===== src/rtl/kb_uart_rx.sv =====
// kb_uart_rx: 8N1 UART receiver presenting 7-bit characters to the keyboard FIFO.
// Define KB_UART_RX_PARITY_EN to receive 8E1 frames with even-parity checking.
module kb_uart_rx #(
    parameter int CLK_FREQ  = 100_000_000,
    parameter int BAUD_RATE = 115200
) (
    input  logic       clk,
    input  logic       reset_n,
    input  logic       rx,
    input  logic       buf_full,
    output logic [6:0] rx_data,
    output logic       rx_write,
    output logic       frame_err,
    output logic       overrun,
    output logic       rx_busy
);
    localparam int DIV_RAW = CLK_FREQ / (BAUD_RATE * 16);
    localparam int DIV     = (DIV_RAW < 1) ? 1 : DIV_RAW;
    localparam int DW      = (DIV > 1) ? $clog2(DIV) : 1;

    typedef enum logic [2:0] {
        S_IDLE,
        S_START,
        S_DATA,
`ifdef KB_UART_RX_PARITY_EN
        S_PARITY,
`endif
        S_STOP,
        S_BREAK
    } state_t;

    state_t        r_state;
    state_t        w_next;
    logic [1:0]    r_sync;
    logic [DW-1:0] r_div;
    logic [3:0]    r_tcnt;
    logic [2:0]    r_bidx;
    logic [7:0]    r_shift;
    logic          w_rxs;
    logic          w_tick;
    logic          w_mid;
    logic          w_bit_end;
    logic          w_shift_en;
    logic          w_write;
    logic          w_ferr;
    logic          w_par_bad;

    assign w_rxs     = r_sync[1];
    assign w_tick    = r_div == DW'(DIV - 1);
    assign w_mid     = w_tick && r_tcnt == 4'd7;
    assign w_bit_end = w_tick && r_tcnt == 4'd15;

    always_ff @(posedge clk or negedge reset_n) begin
        if (!reset_n) begin
            r_sync <= 2'b11;
        end else begin
            r_sync <= {r_sync[0], rx};
        end
    end

    // Counters are held at zero in IDLE so sampling is phase-aligned to the start edge.
    always_ff @(posedge clk or negedge reset_n) begin
        if (!reset_n) begin
            r_div   <= '0;
            r_tcnt  <= '0;
            r_bidx  <= '0;
            r_shift <= '0;
        end else begin
            r_div  <= (r_state == S_IDLE || w_tick) ? '0 : r_div + DW'(1);
            r_tcnt <= (r_state == S_IDLE || (r_state == S_START && w_mid)) ? '0 : r_tcnt + 4'(w_tick);
            r_bidx <= (r_state == S_IDLE) ? '0 : r_bidx + 3'(w_shift_en);
            if (w_shift_en) r_shift <= {w_rxs, r_shift[7:1]};
        end
    end

`ifdef KB_UART_RX_PARITY_EN
    logic r_par_bad;

    always_ff @(posedge clk or negedge reset_n) begin
        if (!reset_n) begin
            r_par_bad <= 1'b0;
        end else if (r_state == S_PARITY && w_bit_end) begin
            r_par_bad <= ^{r_shift, w_rxs};
        end
    end

    assign w_par_bad = r_par_bad;
`else
    assign w_par_bad = 1'b0;
`endif

    always_ff @(posedge clk or negedge reset_n) begin
        if (!reset_n) begin
            r_state <= S_IDLE;
        end else begin
            r_state <= w_next;
        end
    end

    always_comb begin
        w_next     = r_state;
        w_shift_en = 1'b0;
        w_write    = 1'b0;
        w_ferr     = 1'b0;
        case (r_state)
            S_IDLE:  w_next = w_rxs ? S_IDLE : S_START;
            S_START: w_next = !w_mid ? S_START : (w_rxs ? S_IDLE : S_DATA);
            S_DATA: begin
                w_shift_en = w_bit_end;
`ifdef KB_UART_RX_PARITY_EN
                if (w_bit_end && r_bidx == 3'd7) w_next = S_PARITY;
`else
                if (w_bit_end && r_bidx == 3'd7) w_next = S_STOP;
`endif
            end
`ifdef KB_UART_RX_PARITY_EN
            S_PARITY: w_next = w_bit_end ? S_STOP : S_PARITY;
`endif
            S_STOP: begin
                if (w_bit_end) begin
                    w_write = w_rxs && !w_par_bad;
                    w_ferr  = !w_rxs || w_par_bad;
                    w_next  = w_rxs ? S_IDLE : S_BREAK;
                end
            end
            // A line held low must return high before a new start edge is accepted.
            S_BREAK: w_next = w_rxs ? S_IDLE : S_BREAK;
            default: w_next = S_IDLE;
        endcase
    end

    always_ff @(posedge clk or negedge reset_n) begin
        if (!reset_n) begin
            rx_data   <= '0;
            rx_write  <= 1'b0;
            frame_err <= 1'b0;
            overrun   <= 1'b0;
            rx_busy   <= 1'b0;
        end else begin
            rx_data   <= w_write ? r_shift[6:0] : rx_data;
            rx_write  <= w_write;
            frame_err <= w_ferr;
            overrun   <= w_write && buf_full;
            rx_busy   <= w_next != S_IDLE;
        end
    end
endmodule


===== config.mk =====
export PLATFORM = ihp-sg13g2
export DESIGN_NAME = kb_uart_rx
export DESIGN_NICKNAME = d
export VERILOG_FILES = /design/src/rtl/kb_uart_rx.sv
export SDC_FILE = /design/constraint.sdc
export NUM_CORES = 1
export LEC_CHECK = 0
export BUFFER_PORTS_ARGS = -buffer_cell sg13g2_buf_2
export CORE_UTILIZATION = 59
export CTS_BUF_LIST = sg13g2_buf_8
export CTS_CLUSTER_DIAMETER = 200
export DETAILED_ROUTE_END_ITERATION = 8
export PLACE_DENSITY = 0.82
export SYNTH_ARGS = -nofsm -noshare
export SYNTH_HDL_FRONTEND = slang
export SYNTH_SLANG_ARGS = --single-unit

===== constraint.sdc =====
create_clock -name clk -period 1.6 [get_ports clk]
set_clock_uncertainty 0.2 [all_clocks]
set_input_delay 0.4 -clock clk [delete_from_list [all_inputs] [get_ports clk]]
set_output_delay 0.4 -clock clk [all_outputs]
set_load 0.02 [all_outputs]

# Word-level counts from Yosys, hierarchy flattened

Cells that the tools add are included.

Bits in registers: 37
Word-level logic and storage cells: 47

$add $sub $neg: 3
Eq/ne operators: 8
Multiplexer cells: 15
Reductions and logical operators: 10

Operators by type and width:

| operator            | number |
|---|---|
| $pmux 3 s5          | 1 |
| $mux 3              | 4 |
| $add 6x1->6 const B | 1 |
| $eq 3x2->1 const B  | 2 |
| $eq 3x3->1 const B  | 2 |
| $eq 6x6->1 const B  | 1 |
| $mux 1              | 6 |
| $mux 6              | 1 |
| $logic_and 1x1->1   | 5 |
| $add 4x1->4         | 1 |
| $eq 4x3->1 const B  | 1 |
| $eq 4x4->1 const B  | 1 |
| $mux 2              | 2 |
| $mux 4              | 1 |
| $add 3x1->3         | 1 |
| $eq 3x1->1 const B  | 1 |
| $logic_not 3->1     | 1 |
| $reduce_bool 3->1   | 1 |
| $logic_or 1x1->1    | 2 |
| $logic_not 1->1     | 1 |

# Logic depth before layout (Yosys ltp)

Gate-level depths: netlist of run 1.

Depth after elaboration: 6
Depth in mapped cells: 7
Gate-level depth less buffers: 5

# Worst setup path before layout of run 1

No wires, ideal clock.

Path kind: reg2reg
Start: register r_div[0]
End: register r_shift[0]
Library setup time: 0.122 ns
Arrival time: 0.970 ns
Required time: 1.278 ns
Path slack: 0.308 ns
Cell stages (with the launch flop): 6
Buffers on the path: 1
Cell sequence: dfrbpq_1 nand2_2 nor4_2 and4_1 buf_2 mux2_1

Cells in the longest elaborated chain, start to end: 3

RTL lines:

| element                | RTL line | source |
|---|---|---|
| from (decl)            | 35       | `logic [DW-1:0] r_div;` |
| from (signal assigned) | 69       | `r_div <= (r_state == S_IDLE \|\| w_tick) ? '0 : r_div + DW'(1);` |
| $eq 6x6->1             | 49       | `assign w_tick = r_div == DW'(DIV - 1);` |
| $logic_and 1x1->1      | 51       | `assign w_bit_end = w_tick && r_tcnt == 4'd15;` |
| $mux 1                 | 105      | `case (r_state)` |
| to (signal assigned)   | 72       | `if (w_shift_en) r_shift <= {w_rxs, r_shift[7:1]};` |
| to (decl)              | 38       | `logic [7:0] r_shift;` |

No other way between the ends.
A chain may end at the register's enable or synchronous reset.

# Worst setup path after layout of run 1

Start: register r_div[0]
End: register rx_data[5]

Cells in the longest elaborated chain, start to end: 4

RTL lines:

| element              | RTL line | source |
|---|---|---|
| $eq 6x6->1           | 49       |  |
| $logic_and 1x1->1    | 51       |  |
| $mux 1               | 120      | `if (w_bit_end) begin` |
| $mux 1               | 105      |  |
| to (signal assigned) | 140      | `rx_data <= w_write ? r_shift[6:0] : rx_data;` |
| to (decl)            | 11       | `output logic [6:0] rx_data,` |

No other way between the ends.

==> flow_summary.yaml, run 1 <==
global_route:
  grt_overflow: 0
  track_usage: 0.0573
  grt_pass1_vias: 1177
  grt_pass1_wl_mm: 6.93
  grt_max_degree: 9
  antenna_found_initial: 0
routing:
  vias: 1106
  metal4_length_um: 98
  wl_metal3_mm: 1.75
  totalWireLength_mm: 4.11
  highest_layer: "Metal4"
  drt_iter0_drc: 94
  post-route-drc-count: 0
  drt_pass1_iterations: 4
  metal2_length_mm: 2.26
  routed_via_density: 6.18
  postRouteAntennaNets: 0
  wl_per_cell_um: 22.9
job:
  maxCapViolations: 0
worst_hold_path:
  holdPathEnd: "r_shift[7]"
  worst_hold_path.num_cells: 1
  hold_class: "flop to flop"
  worstHoldStart: "r_sync[1]"
yosys:
  yosysMostFrequentCell: "dfrbpq_1"
  synth_warnings: 1
  ys_ff_latch: 37
  synth.top_cells.by_area: "dfrbpq_1 (60%), mux2_1 (8.4%), xnor2_1 (3.8%)"
  syn_nets: 149
  synthFlopType: "dfrbpq_1"
  netlist_area_um2: 3020
  synth.distinct_cells: 27
  synthTopCellsByCount: "dfrbpq_1 (37), nor2_1 (15), mux2_1 (14)"
  synth_top_area_cell: "dfrbpq_1"
  yosysSeqAreaShare: 0.600
  synth_top_area_share: 0.600
  syn_inst: 145
  synth_area_per_cell_um2: 20.8
clock_network:
  cts_buffers: 9
  cts.repair.resized: 0
  clockBufferDepth: 2
  cts_tree: "built"
  clk_latency_ns: 0.17
  htree_levels: 3
  clock-sinks: 37
  clk_pin_slew_ns: 0.03
  hold_buffers: 1
  post_cts.repair.setup_buffers: 0
  clock-root-buffer: "buf_8"
finish:
  fin_nets: 182
  n_antenna_cell: 0
  fill_cells: 208
  area_growth_pct: 13.8
  drive_above_1_share: 0.196
  final_util: 0.711
pwr:
  peakVddDrop_mv: 3.91
  power_density_nw_per_um2: 643
  p_leak_nw: 111
critical_path:
  endpoint_kind: "flop"
  critPathTopFamily: "simple AND/OR/NAND/NOR gates"
  cp_num_buf_inv: 0
  crit_path_max_fanout: 7
  ff2ff_path_depth: 5
  cp-start-kind: "flop"
  worstPathArrival_ns: 1.33
  critical_path_class: "flop to flop"
  r2r_end: "rx_data[5]"
  slowest_delay_ns: 0.28
  crit_chain: "nand2_2 > nor4_2 > nand3_1 > or3_1 > mux2_1"
  critical_path_depth: 5
  timing.rr.start: "r_div[0]"
  worst-r2r-setup-slack_ns: 0.12
  crit_required_ns: 1.45
  critPathSlowestCell: "or3_1"
sta:
  maxSlewHeadroom: 0.899
  slew_viol_final: 0
  rsz0062_at_grt: "false"
  worstMarginPinSlew_ns: 0.254
  fmax_mhz: 676
  setup_viol: 0
  drv_fanout: 0
  layout_min_cycle_time_ns: 1.48
  finalSetupTns_ns: 0
  fin_crit_sh: 0.924
  hold_viol_final: 0
floorplan:
  nWellTaps: 0
  io_pins: 15
  floorplan.initialDensity: 0.625
  die_y_um: 107
  dieWidth_um: 107
  core-area_um2: 4830
  core.rowCount: 18
  die-area_um2: 11400
place:
  port_buffers: 14
  gp_congestion: 0.455
  dp_hpwl_mm: 3.08
status:
  run_status: "finished, final reports clean"
-- kinds of logic after synthesis --
logic type | count (synthesis) | synth area share
DFF | 37 | 0.600
buffers and inverters | 14 | 0.0366
xor gates and xnor gates | 11 | 0.0529
and+or+nand+nor | 59 | 0.196
AOI/OAI and AO/OA | 10 | 0.0300
muxes | 14 | 0.0841
-- worst max-delay path by stage --
stage | startpoint | endpoint
2_1_floorplan | r_div[0] | r_shift[0]
3_3_place_gp | r_div[1] | rx_data[5]
3_5_place_dp | r_div[0] | rx_data[6]
4_1_cts | r_div[0] | rx_data[5]
5_1_grt | r_div[0] | rx_data[5]
6_report | r_div[0] | rx_data[5]
-- through the flow --
stage	power, mW	hold WS [ns]	cell area [µm²]	std cells	setup slack, ns
floorplan	1.52	-0.0164	3020	145	0.308
global placement	1.55	-0.0141	3190	166	0.178
detailed placement	1.56	-0.00811	3190	166	0.132
CTS	2.22	0.0982	3440	179	0.121
global route	2.28	0.119	3440	179	0.0356
finish	2.21	0.0955	3440	179	0.121
-- per-layer routing --
metal | global-route usage | up-vias
Metal1 | - | 588
Metal2 | 0.154 | 485
Metal3 | 0.0837 | 33
Metal4 | 0 | 0
Metal5 | 0 | -
-- worst register-to-register path: cells and delay by family, from the launching register on --
family	cells	stage delay, ns
DFF	1	0.24
muxes	1	0.17
and+or+nand+nor	4	0.74
-- cells in the final DEF (no fill, tap or decap) --
master	count
nand3_1	3
nor2b_1	2
dfrbpq_1	37
nor3_1	6
xor2_1	3
or2_1	2
nand2b_2	2
nand3b_1	1
buf_1	10
nand2_2	3
mux2_1	14
buf_2	15
a21oi_1	3
nand4_1	6
nor4_2	4
and3_1	1
nand2_1	9
inv_1	12
or3_1	1
nor2_1	15
and2_1	2
dlygate4sd3_1	1
buf_8	10
o21ai_1	7
and4_1	1
nor3_2	1
xnor2_1	8
-- where the power goes --
part / switching, mW / total (mW) / internal [mW]
sequential: 0.0471 / 1.40 / 1.35
clock: 0.238 / 0.656 / 0.418
combinational: 0.0757 / 0.153 / 0.0772
-- state kept, by name, summed over array words and instances (netlist names), 2 cells and up --
signal   cells
r_sync       2
r_div        6
r_shift      8
rx_data      7
r_state      3
r_tcnt       4
r_bidx       3
-- layout make-up --
class	count	area (µm²)	area share
Sequential cell	37	1810	0.527
Timing Repair Buffer	27	249	0.0723
Inverter	9	49.0	0.0143
Clock inverter	3	16.3	0.00475
Multi-Input combinational cell	94	1100	0.319
Clock buffer	9	212	0.0618
Power figures use the tool's default switching activity.
==> run 2, diff against run 1 <==
Settings changed: CORE_ASPECT_RATIO from default to 1.5, CORE_UTILIZATION 59 to 45, PLACE_DENSITY 0.82 to 0.65, SKIP_CTS_REPAIR_TIMING from default to 1.
==> flow_summary.yaml, run 2 (same netlist as run 1, synthesis figures left out) <==
pwr:
  pwr-share-comb: 0.068
  switching_share: 0.163
  power_density_nw_per_um2: 642
  p_int_mw: 1.85
  peakVddDrop_mv: 5.79
  power_frac_seq: 0.636
  pwr-share-clk: 0.296
  finalPower_mw: 2.21
  power_switching_mw: 0.358
  p_leak_nw: 210
routing:
  wl_per_cell_um: 23.9
  routed_via_density: 6.20
  wl_metal3_mm: 1.64
  postRouteAntennaNets: 0
  metal2_length_mm: 2.49
  drt_iter0_drc: 51
  drt_pass1_iterations: 4
  totalWireLength_mm: 4.27
  post-route-drc-count: 0
  vias: 1110
  metal4_length_um: 139
sta:
  holdWs_ns: 0.0722
  setup_ws_ns: 0.149
  rsz0062_at_grt: "false"
  fin_crit_sh: 0.907
  worstMarginPinSlew_ns: 0.274
  hold_viol_final: 0
  fmax_mhz: 689
  maxSlewHeadroom: 0.891
  drv_fanout: 0
  finalSetupTns_ns: 0
  setup_viol: 0
  slew_viol_final: 0
  layout_min_cycle_time_ns: 1.45
clock_network:
  cts_buffers: 9
  cts_tree: "built"
  clock-root-buffer: "buf_8"
  clk_pin_slew_ns: 0.03
  clock-sinks: 37
  htree_levels: 3
  clk_latency_ns: 0.17
  clockBufferDepth: 2
place:
  place_ws_ns: 0.140
  dp_hpwl_mm: 3.26
  gp_congestion: 0.483
  port_buffers: 14
  place_area_um2: 3190
global_route:
  grt_pass1_vias: 1134
  track_usage: 0.0498
  grt_pass1_wl_mm: 7.24
  antenna_found_initial: 0
  grt_overflow: 0
  grt_max_degree: 9
critical_path:
  critical_path_class: "flop to flop"
  crit_chain: "nand2_2 > nor4_2 > nand3_1 > or3_1 > mux2_1"
  critPathSlowestCell: "or3_1"
  worstPathArrival_ns: 1.30
  critPathTopFamily: "simple AND/OR/NAND/NOR gates"
  cp_num_buf_inv: 0
  crit_path_max_fanout: 7
  endpoint_kind: "flop"
  crit_required_ns: 1.45
  slowest_delay_ns: 0.28
  cp-start-kind: "flop"
floorplan:
  floorplan.initialDensity: 0.464
  die-area_um2: 13800
  nWellTaps: 0
  core-area_um2: 6510
  dieWidth_um: 102
  die_y_um: 135
  io_pins: 15
  core.rowCount: 26
finish:
  fin_nets: 182
  layout_common_cells: "dfrbpq_1 (37), nor2_1 (15), mux2_1 (14), buf_2 (14), inv_1 (12)"
  largest_reg_flops: 8
  area_growth_pct: 13.7
  fin_area_um2: 3430
  drive_above_1_share: 0.190
  n_antenna_cell: 0
  fill_cells: 367
  final_common_cell: "dfrbpq_1"
  largest_register: "r_shift"
  largestRegisters: "r_shift x8, rx_data x7, r_div x6"
status:
  run_status: "finished, final reports clean"
job:
  maxCapViolations: 0
worst_hold_path:
  hold_class: "flop to flop"
## run 2: cell types whose count changed in the layout (fill, tap and decap cells not counted)
cell | previous run | this run
buf_1 | 10 | 11
buf_2 | 15 | 14
## run 2: path summary, 6_finish.rpt
path	cells past startpoint	endpoint	from	slack (ns)
hold reg to reg	1	r_shift[7]	r_sync[1]	0.07
hold / removal	1	r_shift[7]	r_sync[1]	0.07
min in group asynchronous	1	r_tcnt[1]	reset_n	0.27
max in group asynchronous	2	r_shift[7]	reset_n	0.65
setup / recovery	5	rx_data[5]	r_div[0]	0.15
setup reg to reg	5	rx_data[5]	r_div[0]	0.15
## run 2: metal layers
layer,share of wire,GRT usage,vias up
Metal1,-,-,589
Metal2,0.58,0.152,496
Metal3,0.38,0.0620,25
Metal4,0.033,0,0
Metal5,0,0,-
## run 2: power groups by stage
stage,sequential [mW],combinational (mW),clock (mW)
2_1_floorplan,1.40,0.116,0
3_3_place_gp,1.41,0.146,0
3_5_place_dp,1.41,0.150,0
4_1_cts,1.40,0.152,0.666
5_1_grt,1.41,0.174,0.707
6_report,1.40,0.151,0.653
## run 2: final cells by class
cell class | instances | area (µm²) | area share
clock inverter | 3 | 16.3 | 0.00475
clock buffer | 9 | 212 | 0.0618
timing repair buffer | 27 | 247 | 0.0718
sequential | 37 | 1810 | 0.528
inverter | 9 | 49.0 | 0.0143
multi-input combinational | 94 | 1100 | 0.320
## run 2: per-stage QoR
stage          cells   util
3_3_place_gp     166  0.490
3_5_place_dp     166  0.490
5_1_grt          179  0.528
4_1_cts          178  0.525
6_report         179  0.528
2_1_floorplan    145      -
==> run 3, diff against run 2 <==
Settings changed: CORE_MARGIN from default to 18.
==> flow_summary.yaml, run 3 (same netlist as run 1, synthesis figures left out) <==
status:
  run_status: "complete, but fails checks"
  violations: "hold timing"
sta:
  maxSlewHeadroom: 0.884
  fin_crit_sh: 0.897
  worstMarginPinSlew_ns: 0.291
  drv_fanout: 0
  hold_viol_final: 1
  finalSetupTns_ns: 0
  holdWs_ns: -0.00903
  setup_viol: 0
  rsz0062_at_grt: "false"
  fmax_mhz: 697
  layout_min_cycle_time_ns: 1.43
  slew_viol_final: 0
floorplan:
  core-area_um2: 6510
  dieWidth_um: 103
  io_pins: 15
  floorplan.initialDensity: 0.464
  die_y_um: 136
  nWellTaps: 0
  core.rowCount: 26
  die-area_um2: 14000
critical_path:
  critical_path_class: "flop to flop"
  endpoint_kind: "flop"
  worst-r2r-setup-slack_ns: 0.17
  cp-endpoint: "r_state[1]"
  worstPathArrival_ns: 1.28
  crit_path_max_fanout: 6
  r2r_end: "r_state[1]"
  crit_required_ns: 1.45
  timing.rr.start: "r_div[0]"
  setup.worst_path.start: "r_div[0]"
  ff2ff_path_depth: 5
  cp-start-kind: "flop"
clock_network:
  clk_latency_ns: 0.17
  clk_pin_slew_ns: 0.03
  clock-root-buffer: "buf_8"
  htree_levels: 3
  clockBufferDepth: 2
  cts_buffers: 9
  clock-sinks: 37
  cts_tree: "built"
global_route:
  antenna_found_initial: 0
  grt_overflow: 0
  grtUsagemetal3: 0.0629
  use_metal2: 0.138
  grt_pass1_wl_mm: 6.89
  grt_use_metal4: 0
  grt.busiest_layer: "Metal2"
  track_usage: 0.0473
  grt_pass1_vias: 1155
  grt_max_degree: 9
pwr:
  peakVddDrop_mv: 3.79
  power_density_nw_per_um2: 647
  p_leak_nw: 211
  finalPower_mw: 2.20
finish:
  drive_above_1_share: 0.203
  area_growth_pct: 12.7
  n_antenna_cell: 0
  largestRegisters: "r_shift x8, rx_data x7, r_div x6"
  fill_cells: 367
  largest_register: "r_shift"
  largest_reg_flops: 8
  layout_common_cells: "dfrbpq_1 (37), buf_2 (16), nor2_1 (15)"
  multi_input_area_um2: 1100
  fin_nets: 180
  final_common_cell: "dfrbpq_1"
  regArea_um2: 1810
routing:
  post-route-drc-count: 0
  vias: 1077
  metal4_length_um: 15
  drt_pass1_iterations: 4
  metal2_length_mm: 2.49
  routed_via_density: 6.08
  wl_per_cell_um: 23.4
  totalWireLength_mm: 4.14
  wl_metal3_mm: 1.63
  drt_iter0_drc: 53
  postRouteAntennaNets: 0
place:
  port_buffers: 14
  gp_congestion: 0.463
  dp_hpwl_mm: 3.16
job:
  maxCapViolations: 0
worst_hold_path:
  hold_class: "flop to flop"
## run 3: cell count changes in the layout (fill, tap and decap cells not counted), sizes merged
cell / previous run / this run
buf: 35 / 34
dlygate4sd3: 1 / 0
## run 3: through the flow
| stage | util | cells | cell area (µm²) | setup slack [ns] | hold slack [ns] |
|---|---|---|---|---|---|
| after floorplan | - | 145 | 3020 | 0.308 | -0.0164 |
| after global placement | 0.488 | 165 | 3180 | 0.187 | -0.0141 |
| after detailed placement | 0.488 | 165 | 3180 | 0.169 | -0.0158 |
| after CTS | 0.523 | 177 | 3410 | 0.154 | -0.00845 |
| after global routing | 0.523 | 177 | 3410 | 0.0596 | -0.00514 |
| final | 0.523 | 177 | 3410 | 0.165 | -0.00903 |
## run 3: final cells by class
| cell class | count | share of cell area |
|---|---|---|
| Sequential cell | 37 | 0.532 |
| Multi-Input combinational cell | 94 | 0.322 |
| Timing Repair Buffer | 25 | 0.0639 |
| Clock buffer | 9 | 0.0623 |
| Inverter | 9 | 0.0144 |
| Clock inverter | 3 | 0.00479 |
## run 3: critical path, stage by stage, from the launching register on
cell and delay (ns):
dfrbpq_1 0.24, nand2_2 0.10, nor4_2 0.30, nand2_2 0.19, o21ai_1 0.14, and3_1 0.14
## run 3: worst min path at each step
stage	from	endpoint	slack (ns)	cells past startpoint
global placement	r_sync[0]	r_sync[1]	-0.01	0
global route	r_sync[0]	r_sync[1]	-0.005	0
CTS	r_sync[0]	r_sync[1]	-0.008	0
detailed placement	r_sync[0]	r_sync[1]	-0.02	0
finish	r_sync[0]	r_sync[1]	-0.009	0
floorplan	r_sync[0]	r_sync[1]	-0.02	0
## run 3: power by group
part | internal, mW | switching, mW
combinational | 0.0745 | 0.0737
clock | 0.417 | 0.237
sequential | 1.35 | 0.0472
## run 3: layer usage
layer   vias to the layer above  share of wire
Metal5                        -              0
Metal4                        0         0.0036
Metal3                        6           0.39
Metal2                      488           0.60
Metal1                      583              -
